Note: the PDK is modified. The flow below ran on IHP SG13G2 with a modified .lib file, in which the cells' delays, pin capacitances and power were randomly rescaled. The results are therefore not those of the original IHP SG13G2. The other PDK files (.lef, .gds, wire RC) are unchanged.

### config.mk
export PLATFORM = ihp-sg13g2
export DESIGN_NAME = pipe_hazard_ctrl
export DESIGN_NICKNAME = d
export VERILOG_FILES = /design/src/rtl/pipe_hazard_ctrl.sv
export SDC_FILE = /design/constraint.sdc
export NUM_CORES = 1
export LEC_CHECK = 0
export BUFFER_PORTS_ARGS = -buffer_cell sg13g2_buf_2
export CORE_MARGIN = 20
export CORE_UTILIZATION = 39
export DETAILED_ROUTE_END_ITERATION = 8
export HOLD_SLACK_MARGIN = 0.02
export LIB_FILES = /design/modified/sg13g2_stdcell_typ_1p20V_25C.lib
export PLACE_DENSITY = 0.72
export SLEW_MARGIN = 20
export SYNTH_ARGS = -nofsm -noshare
export SYNTH_HDL_FRONTEND = slang
export SYNTH_SLANG_ARGS = --single-unit
### constraint.sdc
create_clock -name CLK -period 1.2 [get_ports CLK]
set_input_delay 0.24 -clock CLK [delete_from_list [all_inputs] [get_ports CLK]]
set_output_delay 0.24 -clock CLK [all_outputs]
set_load 0.02 [all_outputs]
### src/rtl/pipe_hazard_ctrl.sv
// Hazard control for a 5-stage MIPS-style pipeline: load-use and HI/LO
// multiply/divide interlocks, branch flush gating and a saturating stall counter.
module pipe_hazard_ctrl #(
  parameter int MULT_LAT = 4,
  parameter int DIV_LAT  = 32
) (
  input  logic        CLK,
  input  logic        RST_N,
  input  logic [31:0] ID_Instr,
  input  logic [31:0] ID_EX_Instr,
  input  logic        BranchTaken,
  output logic        PC_WrEn,
  output logic        IF_ID_WrEn,
  output logic        IF_ID_Flush,
  output logic        ID_EX_Bubble,
  output logic        MD_Busy,
  output logic [5:0]  MD_Cnt,
  output logic [15:0] Stall_Cnt
);

  localparam logic [5:0] MULT_CNT = 6'(MULT_LAT);
  localparam logic [5:0] DIV_CNT  = 6'(DIV_LAT);

  typedef enum logic {IDLE = 1'b0, BUSY = 1'b1} state_e;

  typedef struct packed {
    logic       load;
    logic       md;
    logic       md_div;
    logic       hilo;
    logic [4:0] rs;
    logic [4:0] rt;
  } dec_t;

  function automatic dec_t decode(input logic [31:0] instr);
    dec_t       d;
    logic [5:0] op;
    logic [5:0] funct;
    op       = instr[31:26];
    funct    = instr[5:0];
    d.rs     = instr[25:21];
    d.rt     = instr[20:16];
    d.load   = (op == 6'h20) || (op == 6'h21) || (op == 6'h23) ||
               (op == 6'h24) || (op == 6'h25);
    d.md     = (op == 6'h00) && (funct[5:2] == 4'b0110);
    d.md_div = d.md && funct[1];
    d.hilo   = (op == 6'h00) && (funct[5:2] == 4'b0100);
    return d;
  endfunction

  dec_t   id_dec;
  dec_t   ex_dec;
  state_e state_q, state_d;
  logic [5:0]  md_cnt_q, md_cnt_d;
  logic [15:0] stall_cnt_q, stall_cnt_d;
  logic lu_stall, md_stall, stall, busy;

  always_comb begin
    id_dec = decode(ID_Instr);
    ex_dec = decode(ID_EX_Instr);
  end

  assign busy = (state_q == BUSY);

  always_comb begin
    lu_stall = ex_dec.load && (ex_dec.rt != 5'd0) &&
               ((ex_dec.rt == id_dec.rs) || (ex_dec.rt == id_dec.rt));
    md_stall = (id_dec.md || id_dec.hilo) && (busy || ex_dec.md);
    stall    = lu_stall || md_stall;
  end

  // An MD op reaching ID/EX while BUSY is ignored: md_stall keeps it in ID.
  always_comb begin
    state_d  = state_q;
    md_cnt_d = md_cnt_q;
    unique case (state_q)
      IDLE: begin
        if (ex_dec.md) begin
          state_d  = BUSY;
          md_cnt_d = ex_dec.md_div ? DIV_CNT : MULT_CNT;
        end
      end
      BUSY: begin
        if (md_cnt_q <= 6'd1) begin
          state_d  = IDLE;
          md_cnt_d = 6'd0;
        end else begin
          md_cnt_d = md_cnt_q - 6'd1;
        end
      end
      default: begin
        state_d  = IDLE;
        md_cnt_d = 6'd0;
      end
    endcase
  end

  // Overlapping load-use and MD stalls are still one stall cycle.
  always_comb begin
    stall_cnt_d = stall_cnt_q;
    if (stall && (stall_cnt_q != 16'hFFFF))
      stall_cnt_d = stall_cnt_q + 16'd1;
  end

  always_ff @(posedge CLK) begin
    if (!RST_N) begin
      state_q     <= IDLE;
      md_cnt_q    <= 6'd0;
      stall_cnt_q <= 16'd0;
    end else begin
      state_q     <= state_d;
      md_cnt_q    <= md_cnt_d;
      stall_cnt_q <= stall_cnt_d;
    end
  end

  // While reset is held the pipeline is frozen and flushed regardless of inputs.
  always_comb begin
    if (!RST_N) begin
      PC_WrEn      = 1'b0;
      IF_ID_WrEn   = 1'b0;
      IF_ID_Flush  = 1'b1;
      ID_EX_Bubble = 1'b1;
      MD_Busy      = 1'b0;
    end else begin
      PC_WrEn      = !stall;
      IF_ID_WrEn   = !stall;
      IF_ID_Flush  = BranchTaken && !stall;
      ID_EX_Bubble = stall;
      MD_Busy      = busy;
    end
  end

  assign MD_Cnt    = md_cnt_q;
  assign Stall_Cnt = stall_cnt_q;

endmodule

### ihp-sg13g2_excerpts/config.mk
# From ihp-sg13g2/config.mk (excerpt)
# A value set with ?= is a default, which the design's own settings replace.
export DONT_USE_CELLS += \
sg13g2_lgcp_1 \
sg13g2_sighold \
sg13g2_slgcp_1 \
sg13g2_dfrbp_2
export CORE_MARGIN ?= 17.5
export PLACE_DENSITY ?= 0.65
export MIN_ROUTING_LAYER    ?= Metal2
export MAX_ROUTING_LAYER    ?= Metal5
### ihp-sg13g2_excerpts/tech.lef
# From ihp-sg13g2/lef/sg13g2_tech.lef (excerpt)
LAYER Metal1
  TYPE ROUTING ;
  DIRECTION HORIZONTAL ;
  PITCH 0.42 ;
  WIDTH 0.16 ;
END Metal1
LAYER Metal2
  TYPE ROUTING ;
  DIRECTION VERTICAL ;
  PITCH 0.48 ;
  WIDTH 0.20 ;
END Metal2
LAYER Metal3
  TYPE ROUTING ;
  DIRECTION HORIZONTAL ;
  PITCH 0.42 ;
  WIDTH 0.20 ;
END Metal3
LAYER Metal4
  TYPE ROUTING ;
  DIRECTION VERTICAL ;
  PITCH 0.48 ;
  WIDTH 0.20 ;
END Metal4
LAYER Metal5
  TYPE ROUTING ;
  DIRECTION HORIZONTAL ;
  PITCH 0.42 ;
  WIDTH 0.20 ;
END Metal5
# From ihp-sg13g2/lef/sg13g2_stdcell.lef (excerpt)
SITE CoreSite
  CLASS CORE ;
  SIZE 0.48 BY 3.78 ;
END CoreSite
### ihp-sg13g2_excerpts/setRC.tcl
# From ihp-sg13g2/setRC.tcl (excerpt)
# kohm/um and pF/um, for estimates until the routed wires are extracted.
set_layer_rc -layer Metal2 -resistance 2.53519E-03 -capacitance 1.69121E-04
set_layer_rc -layer Metal3 -resistance 1.54329E-03 -capacitance 1.82832E-04
set_layer_rc -layer Metal4 -resistance 6.31424E-04 -capacitance 1.66454E-04
set_layer_rc -layer Metal5 -resistance 6.84051E-04 -capacitance 8.57431E-05
set_wire_rc -signal -resistance 2.07259E-03 -capacitance 1.73072E-04
set_wire_rc -clock -resistance 2.48603E-03 -capacitance 1.44812E-04
### ihp-sg13g2_excerpts/modified/cells.lib
/* Modified .lib (not the original IHP SG13G2 values) */
/* Excerpt of the modified library that the flow read. It holds, for a selection of cell families,
   the type with the most total area after synthesis (run 1). It also covers part of the worst setup
   path after layout (run 1). Some of that path's arcs have their delay table, with only the index
   points near the path's slews and loads. Of an arc's conditions, only those that set its delay on
   the path are kept. The other tables are samples, cut to their first index points. Everything else
   is left out. */
/* /design/modified/sg13g2_stdcell_typ_1p20V_25C.lib (modified) */
library (sg13g2_stdcell_typ_1p20V_25C) {
  delay_model : table_lookup;
  capacitive_load_unit (1,pf);
  leakage_power_unit : "1pW";
  time_unit : "1ns";
  voltage_unit : "1V";
  nom_voltage : 1.2;
  power_lut_template (POWER_7x7ds1) {
    variable_1 : input_transition_time;
    variable_2 : total_output_net_capacitance;
  }
  lu_table_template (TIMING_DELAY_7x7ds1) {
    variable_1 : input_net_transition;
    variable_2 : total_output_net_capacitance;
  }
  power_lut_template (passive_POWER_7x1ds1) {
    variable_1 : input_transition_time;
  }
  cell (sg13g2_a21o_1) {
    area : 12.7008;
    cell_leakage_power : 272.269;
    pin (X) {
      direction : "output";
      function : "((A1*A2)+B1)";
    }
    pin (A1) {
      direction : "input";
      capacitance : 0.00331545;
    }
    pin (A2) {
      direction : "input";
      capacitance : 0.00342495;
    }
    pin (B1) {
      direction : "input";
      capacitance : 0.00321059;
    }
  }
  cell (sg13g2_a22oi_1) {
    area : 10.8486;
    pin (Y) {
      direction : "output";
      function : "!((A1*A2)+(B1*B2))";
      timing () {
        related_pin : "A2";
        timing_sense : negative_unate;
        timing_type : combinational;
        when : "(A1 * B1)";
        cell_fall (TIMING_DELAY_7x7ds1) {
          index_1 ("0.0186, 0.0966, 0.174");
          index_2 ("0.001, 0.0234");
          values ( \
            "0.0599941, 0.177756", \
            "0.0974282, 0.224048", \
            "0.122895, 0.264547" \
          );
        }
      }
    }
    pin (A1) {
      direction : "input";
      capacitance : 0.0037864;
    }
    pin (A2) {
      direction : "input";
      capacitance : 0.00377674;
    }
    pin (B1) {
      direction : "input";
      capacitance : 0.0037062;
    }
    pin (B2) {
      direction : "input";
      capacitance : 0.00367878;
    }
  }
  cell (sg13g2_and2_1) {
    area : 9.072;
    cell_leakage_power : 147.243;
    pin (X) {
      direction : "output";
      function : "(A*B)";
      timing () {
        related_pin : "A";
        timing_sense : positive_unate;
        timing_type : combinational;
        cell_rise (TIMING_DELAY_7x7ds1) {
          index_1 ("0.0186, 0.0966, 0.174");
          index_2 ("0.001, 0.0234");
          values ( \
            "0.0450823, 0.0918558", \
            "0.0669713, 0.114407", \
            "0.0813355, 0.129333" \
          );
        }
      }
    }
    pin (A) {
      direction : "input";
      capacitance : 0.00284767;
    }
    pin (B) {
      direction : "input";
      capacitance : 0.00284045;
    }
  }
  cell (sg13g2_buf_1) {
    area : 7.2576;
    cell_leakage_power : 228.356;
    pin (X) {
      direction : "output";
      function : "A";
    }
    pin (A) {
      direction : "input";
      capacitance : 0.00328192;
    }
  }
  cell (sg13g2_buf_2) {
    area : 9.072;
    pin (X) {
      direction : "output";
      function : "A";
      timing () {
        related_pin : "A";
        timing_sense : positive_unate;
        timing_type : combinational;
        cell_fall (TIMING_DELAY_7x7ds1) {
          index_1 ("0.0186, 0.0966");
          index_2 ("0.001, 0.0468, 0.078");
          values ( \
            "0.0531115, 0.106634, 0.137204", \
            "0.084676, 0.13933, 0.169974" \
          );
        }
      }
    }
    pin (A) {
      direction : "input";
      capacitance : 0.00379793;
    }
  }
  cell (sg13g2_buf_8) {
    area : 23.5872;
    pin (X) {
      direction : "output";
      function : "A";
      timing () {
        related_pin : "A";
        timing_sense : positive_unate;
        timing_type : combinational;
        cell_rise (TIMING_DELAY_7x7ds1) {
          index_1 ("0.0186, 0.0966, 0.174, 0.3294");
          index_2 ("0.001, 0.1872, 0.312");
          values ( \
            "0.0486072, 0.111979, 0.150143", \
            "0.0815003, 0.145895, 0.183929", \
            "0.1029, 0.169003, 0.206956", \
            "0.133844, 0.20383, 0.241475" \
          );
        }
      }
    }
    pin (A) {
      direction : "input";
      capacitance : 0.0124204;
    }
  }
  cell (sg13g2_dfrbpq_1) {
    area : 48.9888;
    cell_leakage_power : 827.036;
    pin (Q) {
      direction : "output";
      function : "IQ";
      timing () {
        related_pin : "CLK";
        timing_sense : non_unate;
        timing_type : rising_edge;
        cell_rise (TIMING_DELAY_7x7ds1) {
          index_1 ("0.0186, 0.0966");
          index_2 ("0.001, 0.0234");
          values ( \
            "0.190701, 0.270298", \
            "0.236537, 0.316836" \
          );
        }
      }
    }
    pin (CLK) {
      direction : "input";
      capacitance : 0.00285277;
      internal_power () {
        rise_power (passive_POWER_7x1ds1) {
          index_1 ("0.0186, 0.0966, 0.174");
          values ( \
            "0.0152446, 0.0147115, 0.0147479" \
          );
        }
      }
    }
    pin (D) {
      direction : "input";
      capacitance : 0.00146221;
    }
    pin (RESET_B) {
      direction : "input";
      capacitance : 0.00523926;
    }
    ff (IQ,IQN) {
      clear : "RESET_B'";
      clocked_on : "CLK";
      next_state : "D";
    }
  }
  cell (sg13g2_inv_1) {
    area : 5.4432;
    cell_leakage_power : 92.6147;
    pin (Y) {
      direction : "output";
      function : "!(A)";
    }
    pin (A) {
      direction : "input";
      capacitance : 0.00332624;
    }
  }
  cell (sg13g2_inv_4) {
    area : 10.8864;
    pin (Y) {
      direction : "output";
      function : "!(A)";
      timing () {
        related_pin : "A";
        timing_sense : negative_unate;
        timing_type : combinational;
        cell_fall (TIMING_DELAY_7x7ds1) {
          index_1 ("0.0186, 0.0966");
          index_2 ("0.001, 0.0936");
          values ( \
            "0.0174031, 0.0771623", \
            "0.0342189, 0.125914" \
          );
        }
      }
    }
    pin (A) {
      direction : "input";
      capacitance : 0.0130165;
    }
  }
  cell (sg13g2_mux2_1) {
    area : 18.144;
    cell_leakage_power : 327.631;
    pin (X) {
      direction : "output";
      function : "(!S*A0)+(S*A1)";
      timing () {
        related_pin : "A0";
        timing_sense : positive_unate;
        timing_type : combinational;
        cell_rise (TIMING_DELAY_7x7ds1) {
          index_1 ("0.0186, 0.0966, 0.174");
          index_2 ("0.001, 0.0234, 0.039");
          values ( \
            "0.0575442, 0.108982, 0.141314", \
            "0.0834113, 0.135091, 0.167494", \
            "0.101014, 0.153344, 0.185851" \
          );
        }
      }
    }
    pin (A0) {
      direction : "input";
      capacitance : 0.00305861;
    }
    pin (A1) {
      direction : "input";
      capacitance : 0.00317307;
    }
    pin (S) {
      direction : "input";
      capacitance : 0.00555534;
    }
  }
  cell (sg13g2_nand3_1) {
    area : 9.072;
    cell_leakage_power : 86.313;
    pin (Y) {
      direction : "output";
      function : "!(A*B*C)";
      timing () {
        related_pin : "A";
        timing_sense : negative_unate;
        timing_type : combinational;
        cell_rise (TIMING_DELAY_7x7ds1) {
          index_1 ("0.0186, 0.0966");
          index_2 ("0.001, 0.0234");
          values ( \
            "0.022032, 0.076873", \
            "0.042393, 0.113836" \
          );
        }
      }
    }
    pin (A) {
      direction : "input";
      capacitance : 0.00342693;
    }
    pin (B) {
      direction : "input";
      capacitance : 0.00358129;
    }
    pin (C) {
      direction : "input";
      capacitance : 0.00354521;
    }
  }
  cell (sg13g2_nor2_1) {
    area : 7.2576;
    cell_leakage_power : 103.654;
    pin (Y) {
      direction : "output";
      function : "!(A+B)";
      internal_power () {
        related_pin : "B";
        rise_power (POWER_7x7ds1) {
          index_1 ("0.0186, 0.0966");
          index_2 ("0.001, 0.0234");
          values ( \
            "0.00184645, 0.0021918", \
            "0.00177749, 0.00198243" \
          );
        }
      }
    }
    pin (A) {
      direction : "input";
      capacitance : 0.00331434;
    }
    pin (B) {
      direction : "input";
      capacitance : 0.00318178;
    }
  }
  cell (sg13g2_nor3_2) {
    area : 16.3296;
    pin (Y) {
      direction : "output";
      function : "!(A+B+C)";
      timing () {
        related_pin : "A";
        timing_sense : negative_unate;
        timing_type : combinational;
        cell_rise (TIMING_DELAY_7x7ds1) {
          index_1 ("0.0186, 0.0966, 0.174");
          index_2 ("0.001, 0.0468, 0.078");
          values ( \
            "0.0600455, 0.236081, 0.354173", \
            "0.0816057, 0.259609, 0.378128", \
            "0.0944065, 0.278303, 0.396856" \
          );
        }
      }
    }
    pin (A) {
      direction : "input";
      capacitance : 0.00627806;
    }
    pin (B) {
      direction : "input";
      capacitance : 0.00626946;
    }
    pin (C) {
      direction : "input";
      capacitance : 0.00607332;
    }
  }
  cell (sg13g2_o21ai_1) {
    area : 9.072;
    cell_leakage_power : 195.026;
    pin (Y) {
      direction : "output";
      function : "!((A1+A2)*B1)";
      timing () {
        related_pin : "A2";
        timing_sense : negative_unate;
        timing_type : combinational;
        cell_rise (TIMING_DELAY_7x7ds1) {
          index_1 ("0.0186, 0.0966, 0.174");
          index_2 ("0.001, 0.0234");
          values ( \
            "0.0426932, 0.157946", \
            "0.0641651, 0.183954", \
            "0.0792357, 0.20936" \
          );
        }
      }
    }
    pin (A1) {
      direction : "input";
      capacitance : 0.00515847;
    }
    pin (A2) {
      direction : "input";
      capacitance : 0.00511112;
    }
    pin (B1) {
      direction : "input";
      capacitance : 0.00491073;
    }
  }
  cell (sg13g2_or4_1) {
    area : 14.5152;
    cell_leakage_power : 266.834;
    pin (X) {
      direction : "output";
      function : "(A+B+C+D)";
      timing () {
        related_pin : "A";
        timing_sense : positive_unate;
        timing_type : combinational;
        cell_rise (TIMING_DELAY_7x7ds1) {
          index_1 ("0.0186, 0.0966");
          index_2 ("0.001, 0.0234, 0.039");
          values ( \
            "0.047285, 0.0960337, 0.126963", \
            "0.077441, 0.126083, 0.157023" \
          );
        }
      }
    }
    pin (A) {
      direction : "input";
      capacitance : 0.00344184;
    }
    pin (B) {
      direction : "input";
      capacitance : 0.00332121;
    }
    pin (C) {
      direction : "input";
      capacitance : 0.00327764;
    }
    pin (D) {
      direction : "input";
      capacitance : 0.00316845;
    }
  }
  cell (sg13g2_tiehi) {
    area : 7.2576;
    cell_leakage_power : 84.7765;
    pin (L_HI) {
      direction : "output";
      function : "1";
    }
  }
  cell (sg13g2_xor2_1) {
    area : 14.5152;
    cell_leakage_power : 369.634;
    pin (X) {
      direction : "output";
      function : "(A^B)";
      timing () {
        related_pin : "A";
        timing_sense : positive_unate;
        timing_type : combinational;
        when : "!B";
        cell_fall (TIMING_DELAY_7x7ds1) {
          index_1 ("0.0186, 0.0966");
          index_2 ("0.001, 0.0234");
          values ( \
            "0.0587301, 0.0999573", \
            "0.0781099, 0.120016" \
          );
        }
      }
      internal_power () {
        related_pin : "B";
        rise_power (POWER_7x7ds1) {
          index_1 ("0.0186, 0.0966, 0.174");
          index_2 ("0.001, 0.0234");
          values ( \
            "0.008609, 0.00810173", \
            "0.00776473, 0.00769747", \
            "0.00757616, 0.00760182" \
          );
        }
      }
    }
    pin (A) {
      direction : "input";
      capacitance : 0.00597508;
    }
    pin (B) {
      direction : "input";
      capacitance : 0.00534103;
    }
  }
}
The following results are with the modified .lib, not the original.
Word level (Yosys, flattened, before mapping) --
Cells that the tools add are included.
Operators by class: add/sub/neg operators 2, $lt $le $gt $ge 1, equality and inequality tests 12, mux-type cells 11, bitwise gates (word level) 1, reduce and logical (&&, ||, !) cells 21
Operators with widths (number):
- $eq 6x6->1 const B | 5
- $mux 6 | 3
- $add 16x1->16 const B | 1
- $ne 16x16->1 const B | 1
- $eq 4x3->1 const B | 3
- $logic_not 6->1 | 2
- $pmux 6 s2 | 1
- $eq 5x5->1 | 2
- $logic_and 1x1->1 | 9
- $logic_or 1x1->1 | 8
- $le 6x1->1 const B | 1
- $mux 1 | 6
- $sub 6x1->6 const B | 1
- $reduce_bool 5->1 | 1
- $ne 2x2->1 const B | 1
- $pmux 1 s2 | 1
- $logic_not 1->1 | 1
- $not 1->1 | 1
Word-level totals: flip-flop bits (word level) 23, output and inout bits 27, word-level logic and storage cells 51

Depth between registers and ports, before layout --
Gate-level depths: netlist (run 1).
depth in word-level cells 11, depth in mapped cells 8

Worst setup path before layout (run 1) --
OpenSTA, ideal clock, no wires.
path type flip-flop to flip-flop, from register stall_cnt_q[10] (netlist: Stall_Cnt[10]), to register stall_cnt_q[6] (netlist: Stall_Cnt[6]), setup time 158 ps, arrival time 1156 ps, required time 1042 ps, slack -114 ps, cell stages (with the launch flop) 7, buffers on the path 0, clock period less this slack 1314 ps, path through dfrbpq_1 and4_2 nand4_1 nor4_2 nor4_1 a21o_1 a21oi_2
Between the ends: longest elaborated chain between the ends 2
Ends and longest elaborated chain:
- start: declaration | RTL line 55 | logic [15:0] stall_cnt_q, stall_cnt_d;
- start signal: assignment | RTL line 113 | stall_cnt_q <= stall_cnt_d;
- $ne 16x16->1 | RTL line 101 | if (stall && (stall_cnt_q != 16'hFFFF))
- $logic_and 1x1->1 | RTL line 101
Every way passes these cells. A chain may end at the register's enable or synchronous reset.

Worst setup path after layout (run 1) --
from input ID_Instr[19], to output IF_ID_Flush
Between the ends: longest elaborated chain between the ends 7
Ends and longest elaborated chain:
- start: declaration | RTL line 9 | input logic [31:0] ID_Instr,
- $eq 5x5->1 | RTL line 67 | ((ex_dec.rt == id_dec.rs) || (ex_dec.rt == id_dec.rt));
- $logic_or 1x1->1 | RTL line 67
- $logic_and 1x1->1 | RTL line 66 | lu_stall = ex_dec.load && (ex_dec.rt != 5'd0) &&
- $logic_or 1x1->1 | RTL line 69 | stall = lu_stall || md_stall;
- $logic_not 1->1 | RTL line 128 | IF_ID_Flush = BranchTaken && !stall;
- $logic_and 1x1->1 | RTL line 128
- $mux 1 | RTL line 119 | if (!RST_N) begin
- end: declaration | RTL line 14 | output logic IF_ID_Flush,
Every way passes these cells.

The excerpt's cells in the synthesized netlist (run 1) --
Instances and area:
- dfrbpq_1 | number 23, area 1126.7 µm²
- nor2_1 | number 24, area 174.2 µm²
- xor2_1 | number 10, area 145.2 µm²
- a21o_1 | number 11, area 139.7 µm²
- nand3_1 | number 15, area 136.1 µm²
- inv_1 | number 19, area 103.4 µm²
- o21ai_1 | number 10, area 90.7 µm²
- mux2_1 | number 4, area 72.6 µm²
- and2_1 | number 6, area 54.4 µm²
- buf_1 | number 4, area 29.0 µm²
- a22oi_1 | number 2, area 21.7 µm²
- buf_2 | number 2, area 18.1 µm²
- or4_1 | number 1, area 14.5 µm²
- tiehi | number 1, area 7.3 µm²
- other types (16) | number 58, area 615.1 µm²
- all cells | number 190, area 2748.7 µm²

Worst setup path after layout (run 1), arc by arc --
Loads are pin plus wire capacitance. Wire resistance can move a delay away from a plain table lookup.
Launch: path type input port to output port, arrival at the input port 0.2400 ns
Arcs:
- buf_8 | arc A->X, transitions fall->fall, wire delay to the input 0.0003 ns, slew at the input 0.0006 ns, output load 0.0090 pF, arc delay 0.0498 ns, output arrival 0.2902 ns
- xor2_1 | arc A->X, transitions fall->fall, wire delay to the input 0.0001 ns, slew at the input 0.0160 ns, output load 0.0074 pF, arc delay 0.0698 ns, output arrival 0.3601 ns
- nor3_2 | arc A->Y, transitions fall->rise, wire delay to the input 0.0001 ns, slew at the input 0.0405 ns, output load 0.0053 pF, arc delay 0.0825 ns, output arrival 0.4427 ns
- a22oi_1 | arc A2->Y, transitions rise->fall, wire delay to the input 0.0000 ns, slew at the input 0.0614 ns, output load 0.0062 pF, arc delay 0.1090 ns, output arrival 0.5518 ns
- o21ai_1 | arc A2->Y, transitions fall->rise, wire delay to the input 0.0001 ns, slew at the input 0.0808 ns, output load 0.0140 pF, arc delay 0.1288 ns, output arrival 0.6806 ns
- buf_8 | arc A->X, transitions rise->rise, wire delay to the input 0.0001 ns, slew at the input 0.1246 ns, output load 0.0307 pF, arc delay 0.0994 ns, output arrival 0.7801 ns
- inv_4 | arc A->Y, transitions rise->fall, wire delay to the input 0.0008 ns, slew at the input 0.0284 ns, output load 0.0042 pF, arc delay 0.0217 ns, output arrival 0.8027 ns
- a21o_1 | arc A1->X, transitions fall->fall, wire delay to the input 0.0000 ns, slew at the input 0.0122 ns, output load 0.0045 pF, arc delay 0.1235 ns, output arrival 0.9262 ns
- buf_2 | arc A->X, transitions fall->fall, wire delay to the input 0.0000 ns, slew at the input 0.0400 ns, output load 0.0232 pF, arc delay 0.0878 ns, output arrival 1.0140 ns
End of the path: arrival time 1.0143 ns, required time 0.9600 ns, slack -0.0543 ns

The following results are with the modified .lib, not the original.
==> results of run 1 <==
==> cell type report <==
type	instances	area [µm²]	area share [%]
inverter	20	120	2.93
timing repair buffer	109	1060	26.0
multi-input combinational	138	1500	36.8
sequential	23	1140	27.9
tie	23	167	4.09
clock buffer	8	94.3	2.31
==> cell usage in the layout (no fill, tap or decap), types with 2 or more instances in the layout <==
master     n
a21o_1    11
a21oi_1   13
a21oi_2    5
a22oi_1    2
and2_1     6
and4_1     3
buf_1     35
buf_2     66
buf_4      8
buf_8      8
dfrbpq_1  16
dfrbpq_2   7
inv_1     18
inv_4      2
mux2_1     4
nand2_1    3
nand2b_1   4
nand3_1   15
nand4_1    7
nor2_1    21
nor2_2     3
nor2b_1    2
nor3_1     5
nor3_2     5
nor4_2     3
o21ai_1   10
tiehi     23
xor2_1    10
==> registers in the layout, indices dropped and copies added, names as in the netlist <==
register   cells
MD_Cnt         6
busy           1
Stall_Cnt     16
==> through the flow <==
stage / setup TNS, ns / instances / util, % / instance area [µm²] / power, mW
CTS: -0.150 / 317 / 59.9 / 3970 / 1.96
global placement: -1.34 / 307 / 57.0 / 3780 / 1.57
global route: -0.882 / 321 / 61.6 / 4090 / 2.00
floorplan: -0.869 / 212 / - / 2960 / 1.51
finish: -0.0814 / 321 / 61.6 / 4090 / 1.95
detailed placement: -1.41 / 307 / 57.0 / 3780 / 1.57
==> cell families (layout without fill, tap and decap cells) <==
logic type	after synthesis	after routing	synth area share [%]
AOI/OAI and AO/OA	42	42	16.4
xor gates and xnor gates	10	10	5.28
buffers and inverters	28	137	6.80
DFF	23	23	41.0
muxes	4	4	2.64
other	1	23	0.264
and+or+nand+nor	82	82	27.6
==> report_power, final <==
part	switching (mW)	total (mW)	internal [mW]
clock network	0.185	0.378	0.193
registers	0.000148	1.43	1.43
logic	0.0635	0.141	0.0773
==> metal layers <==
layer | wire, µm | track usage (%) | vias to the layer above
Metal4 | 28 | 0 | 0
Metal2 | 3790 | 14.4 | 668
Metal3 | 2600 | 8.41 | 11
Metal5 | 0 | 0 | -
Metal1 | - | - | 916
==> worst max-delay path, cell delays in order <==
cell and delay [ns]:
buf_8 0.05, xor2_1 0.07, nor3_2 0.08, a22oi_1 0.11, o21ai_1 0.13, buf_8 0.10
inv_4 0.02, a21o_1 0.12, buf_2 0.09
==> cell usage after synthesis, drive strengths merged <==
master and instances:
nor2 24, dfrbpq 23, inv 20, a21oi 18, nand3 15, a21o 11, nor3 10, o21ai 10
xor2 10, buf 8, nand4 7, and2 6, and4 4, mux2 4, nand2b 4, nor4 4
nand2 3, a22oi 2, nor2b 2, a221oi 1, and3 1, or2 1, or4 1, tiehi 1
==> worst max path at each step <==
| stage | start | endpoint | slack [ns] | cells past startpoint |
|---|---|---|---|---|
| after detailed placement | ID_EX_Instr[17] | Stall_Cnt[13] | -0.11 | 9 |
| after CTS | ID_Instr[19] | IF_ID_Flush | -0.07 | 9 |
| after global placement | ID_EX_Instr[17] | Stall_Cnt[13] | -0.11 | 9 |
| after global routing | Stall_Cnt[12] | Stall_Cnt[3] | -0.1 | 8 |
| after floorplan | Stall_Cnt[10] | Stall_Cnt[6] | -0.09 | 6 |
| final | ID_Instr[19] | IF_ID_Flush | -0.05 | 9 |
==> timing repair <==
item | CTS | global route
setup endpoints to repair | 12 | 20
resized for setup | 7 | 12
pin swaps | 13 | 22
setup buffers | 2 | 4
cloned | 0 | 0
==> impl_metrics.ini, run 1 <==
[place]
dpl_worst_slack_ns = -0.113
place.gp.congestion = 0.576
numPortBuffers = 64
place_hpwl_um = 5100

[yosys]
ys_top_cells_by_area = dfrbpq_1 (41%), nor2_1 (6.3%), xor2_1 (5.3%), a21o_1 (5.1%), nand3_1 (5.0%)
yosysSeqAreaShare_pct = 41.0
synth_warnings = 1
synth_top_area_share_pct = 41.0
yosysUniqueCellTypes = 30
synth-seq-cells = 23
avgSynthCellArea_um2 = 14.5
syn_inst = 190
synth_area_um2 = 2750
synth_largest_area_cell = dfrbpq_1

[outcome]
status = finished, violations left
failed_checks = setup timing

[drt]
via_count = 1595
ant_nets = 0
firstDrtPassIters = 4
drtIter0Drc = 53
wl_per_cell_um = 20.0
wl_um = 6420
vias_per_cell = 4.97
route.detailed.drc = 0

[power_and_ir_drop]
p_per_area_nw_per_um2 = 477
leakagePower_nw = 280
vdd_drop_max_uv = 2320

[critical_path]
worstPathArrival_ns = 1.01
required_ns = 0.96
r2r-start = Stall_Cnt[12]
end_kind = output port
startpoint_type = input port
reg2reg_depth = 8
path_max_fanout = 3
path_class = input port to output port
r2r_slack_ns = -0.01
r2r_end = Stall_Cnt[3]

[timing]
final_hold_viol_count = 0
hold_slack_ns = 0.268
rsz0062_at_grt = yes
min_period_ns = 1.25
drv_slew = 0
fmax_mhz = 797
fin_skew_ns = 0.00749
fin_ws_ns = -0.0543
tightest_slew_ns = 0.211
post-route-period-util_pct = 105
drv_fanout = 0
slew-limit-headroom_pct = 91.6
setup_viol = 4

[clocking]
clockRootBuffer = buf_4
clock_latency_ns = 0.18
holdBufCountCts = 0
cts_buffers = 5
cts_tree = built
clkTransAtPathRegs_ns = 0.04
clock-sinks = 23
htreeDepth = 2
clockBufferDepth = 2

[global_route]
grt_overflow = 0
antenna_found_initial = 0
grt_pass1_vias = 1639
grt_usage_pct = 5.51
grt_pass1_wl_um = 9670
grt_max_degree = 9

[job]
max_cap_violations = 0

[layout]
antenna_cells = 0
fillers = 380
final_nets = 387
layout-drive-gt1-share_pct = 33.6
synthToLayoutAreaGrowth_pct = 48.6

[floorplan]
ios = 94
std_cell_rows = 21
start_util_pct = 41.5
core-area_um2 = 6630
taps = 0
die_w_um = 124
die_h_um = 124
die_area_um2 = 15400

[min_path]
min_delay_worst_endpoint = Stall_Cnt[15]
holdPathStages = 3
min_from = RST_N
hold_class = input port to register
No activity file was read; power rests on OpenSTA's default activity.
==> run 2, diff against run 1 <==
--- a/config.mk
+++ b/config.mk
@@ -8,6 +8,7 @@
 export BUFFER_PORTS_ARGS = -buffer_cell sg13g2_buf_2
 export CORE_MARGIN = 20
 export CORE_UTILIZATION = 39
+export CTS_BUF_LIST = sg13g2_buf_16
 export DETAILED_ROUTE_END_ITERATION = 8
 export HOLD_SLACK_MARGIN = 0.02
 export LIB_FILES = /design/modified/sg13g2_stdcell_typ_1p20V_25C.lib
The following results are with the modified .lib, not the original.
==> impl_metrics.ini, run 2 (synthesis gave the netlist of run 1 again) <==
[timing]
drv_fanout = 0
final_hold_viol_count = 0
setup_viol = 12
post-route-period-util_pct = 105
min_period_ns = 1.26
fin_setup_tns_ns = -0.230
drv_slew = 0
fin_skew_ns = 0.000982
fmax_mhz = 793
tightest_slew_ns = 0.211
slew-limit-headroom_pct = 91.6
fin_ws_ns = -0.0612
rsz0062_at_grt = yes

[min_path]
holdPathStages = 3
hold_class = input port to register
min_delay_worst_endpoint = Stall_Cnt[15]
min_from = RST_N

[place]
place_hpwl_um = 5100
dpl_cell_area_um2 = 3780
numPortBuffers = 64
dpl_worst_slack_ns = -0.113
place.gp.congestion = 0.576
dpl.cell_count = 307

[layout]
final_nets = 387
final_area_um2 = 4270
fin_util_pct = 64.3
layout_common_cells = buf_2 (65), buf_1 (31), tiehi (23)
largest_reg_flops = 16
layout_commonest_cell = buf_2
fin_cells = 321
synthToLayoutAreaGrowth_pct = 55.2
layout-drive-gt1-share_pct = 33.3
antenna_cells = 0
fillers = 360

[critical_path]
end_kind = output port
r2r-start = Stall_Cnt[12]
r2r_slack_ns = 0
startpoint_type = input port
worstPathArrival_ns = 1.02
reg2reg_depth = 8
required_ns = 0.96
path_class = input port to output port
r2r_end = Stall_Cnt[3]
path_max_fanout = 4

[power_and_ir_drop]
vdd_drop_max_uv = 2590
leakagePower_nw = 280
p_per_area_nw_per_um2 = 588

[clocking]
clock-sinks = 23
htreeDepth = 2
cts_buffers = 5
clockRootBuffer = buf_16
clockBufferDepth = 2
clkTransAtPathRegs_ns = 0.02
clock_latency_ns = 0.12
cts_tree = built

[floorplan]
core-area_um2 = 6630
taps = 0
start_util_pct = 41.5
die_h_um = 124
die_area_um2 = 15400
die_w_um = 124
ios = 94
std_cell_rows = 21

[global_route]
antenna_found_initial = 0
grt_usage_pct = 5.45
grt_pass1_wl_um = 9650
grt_max_degree = 9
grt_pass1_vias = 1641
grt_overflow = 0

[drt]
wl_per_cell_um = 19.5
metal2_length_um = 3700
wl_metal4_um = 51
metal3_wirelength_um = 2520
drtIter0Drc = 36
firstDrtPassIters = 4
ant_nets = 0
wl_um = 6270
route.detailed.drc = 0
via_count = 1583
vias_per_cell = 4.93

[outcome]
status = finished, violations left
failed_checks = setup timing

[job]
max_cap_violations = 0
run 2: cell types whose count changed in the layout (fill, tap and decap cells not counted), sizes merged:
| cell | delta |
|---|---|
| buf | -3 |
| inv | +3 |
run 2: worst max-delay path, stage by stage:
cell     delay, ns
buf_8         0.05
xor2_1        0.07
nor3_2        0.08
a22oi_1       0.11
o21ai_1       0.13
buf_8         0.10
inv_4         0.02
a21o_1        0.12
buf_2         0.09
run 2: cell type report:
class / instances / area (µm²) / area share [%]
multi-input cells: 138 / 1490 / 34.9
flip-flops and latches: 23 / 1140 / 26.7
repair buffers: 109 / 1110 / 26.1
clock buffers: 5 / 227 / 5.32
tie cells: 23 / 167 / 3.91
inverters: 20 / 116 / 2.72
clock inverters: 3 / 16.3 / 0.383
run 2: repair_timing:
action,CTS,global route
setup buffers,3,3
gates resized for setup,8,12
hold buffers,0,0
endpoints found under the hold margin,0,0
pin swaps,13,15
endpoints found under the setup margin,12,20
run 2: worst max path at each step:
stage                    start             to  slack [ns]
4_1_cts           ID_Instr[19]    IF_ID_Flush       -0.08
6_report          ID_Instr[19]    IF_ID_Flush       -0.06
3_5_place_dp   ID_EX_Instr[17]  Stall_Cnt[13]       -0.11
2_1_floorplan    Stall_Cnt[10]   Stall_Cnt[6]       -0.09
3_3_place_gp   ID_EX_Instr[17]  Stall_Cnt[13]       -0.11
5_1_grt           ID_Instr[19]    IF_ID_Flush       -0.11
run 2: power breakdown:
part | switching (mW) | total [mW] | internal [mW]
clock network | 0.278 | 0.929 | 0.651
logic | 0.0643 | 0.143 | 0.0788
registers | 0.000148 | 1.44 | 1.44
total | 0.342 | 2.51 | 2.17
run 2: through the flow:
stage          hold slack [ns]  power [mW]
5_1_grt                  0.329        2.57
2_1_floorplan            0.338        1.51
3_5_place_dp             0.391        1.57
6_report                 0.320        2.51
3_3_place_gp             0.368        1.57
4_1_cts                  0.313        2.52
run 2: per-layer routing:
| metal | global-route usage, % | share of wire [%] |
|---|---|---|
| Metal4 | 0 | 0.81 |
| Metal5 | 0 | 0 |
| Metal2 | 14.4 | 59 |
| Metal3 | 8.16 | 40 |
==> run 3, diff against run 2 <==
==> constraint.sdc (replaced) <==
create_clock -name CLK -period 1.2 [get_ports CLK]
set_input_delay 0.06 -clock CLK [delete_from_list [all_inputs] [get_ports CLK]]
set_output_delay 0.06 -clock CLK [all_outputs]
set_load 0.02 [all_outputs]
The following results are with the modified .lib, not the original.
==> impl_metrics.ini, run 3 (synthesis gave the netlist of run 1 again) <==
[layout]
layout_common_cells = buf_2 (66), buf_1 (34), tiehi (23), nor2_1 (23), inv_1 (22)
fillers = 385
final_area_um2 = 4060
final_nets = 384
fin_util_pct = 61.3
layout_commonest_cell = buf_2
layout-drive-gt1-share_pct = 29.6
antenna_cells = 0
largest_reg_flops = 16
synthToLayoutAreaGrowth_pct = 47.9

[global_route]
grt_use_metal3_pct = 7.72
grt_overflow = 0
grt_max_degree = 9
use_metal4_pct = 0
global_route.peak_usage_layer = Metal2
antenna_found_initial = 0
grt_usage_pct = 5.49
grt_pass1_vias = 1618
grt_pass1_wl_um = 9750
metal2_usage_pct = 15.2

[place]
place_hpwl_um = 5150
place.gp.congestion = 0.550
numPortBuffers = 64
dpl_cell_area_um2 = 3800

[critical_path]
slowest_delay_ns = 0.22
path_cells = and4_2 > nand4_1 > nor4_2 > buf_4 > nor2_1 > a21o_1 > a21oi_2
cpMaxStageDelayCell = dfrbpq_2
required_ns = 1.16
worstPathBufferInverterCount = 1
cpLargestDelayFamily = simple AND/OR/NAND/NOR gates
path_max_fanout = 8
path_class = register to register
worstPathArrival_ns = 1.15
startpoint_type = register
end_kind = register

[clocking]
holdBufCountCts = 0
cts_buffers = 5
clock_latency_ns = 0.12
clock-sinks = 23
clockRootBuffer = buf_16
clkTransAtPathRegs_ns = 0.02
cts_tree = built
clockBufferDepth = 2
htreeDepth = 2

[power_and_ir_drop]
leakagePower_nw = 283
switchingPower_mw = 0.336
swShare_pct = 13.5
seqPwrFrac_pct = 57.8
clkPwrFrac_pct = 37.3
combPwrFrac_pct = 4.9
vdd_drop_max_uv = 3700
intPower_mw = 2.15
p_per_area_nw_per_um2 = 612

[drt]
route.detailed.drc = 0
ant_nets = 0
vias_per_cell = 4.83
wl_per_cell_um = 19.2
via_count = 1537
wl_um = 6120
firstDrtPassIters = 4
drtIter0Drc = 36

[timing]
tightest_slew_ns = 0.235
min_period_ns = 1.19
drv_slew = 0
drv_fanout = 0
post-route-period-util_pct = 99.3
slew-limit-headroom_pct = 90.6
rsz0062_at_grt = yes
fin_setup_tns_ns = 0
fin_skew_ns = 0.00216
setup_viol = 0
fmax_mhz = 839
final_hold_viol_count = 0

[floorplan]
taps = 0
ios = 94
core-area_um2 = 6630
start_util_pct = 41.5
std_cell_rows = 21
die_h_um = 124
die_w_um = 124
die_area_um2 = 15400

[outcome]
status = complete, no violations

[job]
max_cap_violations = 0

[min_path]
hold_class = input port to register
==> run 3: per-layer routing <==
metal	wire length, µm	part of all wire [%]
Metal2	3710	61
Metal3	2380	39
Metal4	23	0.38
Metal5	0	0
==> run 3: power by group through the flow <==
stage,combinational [mW],clock (mW),sequential [mW]
CTS,0.122,0.939,1.44
floorplan,0.0539,0,1.45
global placement,0.120,0,1.45
detailed placement,0.122,0,1.45
finish,0.123,0.928,1.44
global route,0.135,0.972,1.44
==> run 3: worst min-delay path, cell delays in order <==
cell and delay (ns):
buf_2 0.08, nand2_1 0.05, o21ai_1 0.03
==> run 3: timing repair <==
item	CTS	global route
pin swaps	5	6
setup endpoints to repair	9	12
gates resized for setup	1	2
setup buffers	0	1
==> run 3: final timing paths <==
kind                       from             to  slack (ns)  depth (start not counted)
setup / recovery  Stall_Cnt[12]   Stall_Cnt[4]       0.008                          7
hold / removal            RST_N  Stall_Cnt[15]        0.14                          3
setup reg to reg  Stall_Cnt[12]   Stall_Cnt[4]       0.008                          7
hold reg to reg       MD_Cnt[5]      MD_Cnt[5]        0.37                          2
==> run 3: stage by stage <==
stage	std cells	power (mW)	hold slack, ns	setup slack (ns)
floorplan	212	1.50	0.158	-0.0932
global placement	309	1.57	0.261	-0.0346
detailed placement	309	1.57	0.264	-0.0587
CTS	317	2.50	0.126	0.0000288
global route	318	2.55	0.140	-0.0644
finish	318	2.49	0.136	0.00825
==> run 3: layout make-up <==
cell class / count / area [µm²] / area share, %
clock inverters: 3 / 16.3 / 0.402
clock buffers: 5 / 227 / 5.58
inverters: 20 / 111 / 2.72
flip-flops and latches: 23 / 1140 / 28.0
tie cells: 23 / 167 / 4.11
repair buffers: 106 / 960 / 23.6
multi-input cells: 138 / 1440 / 35.5
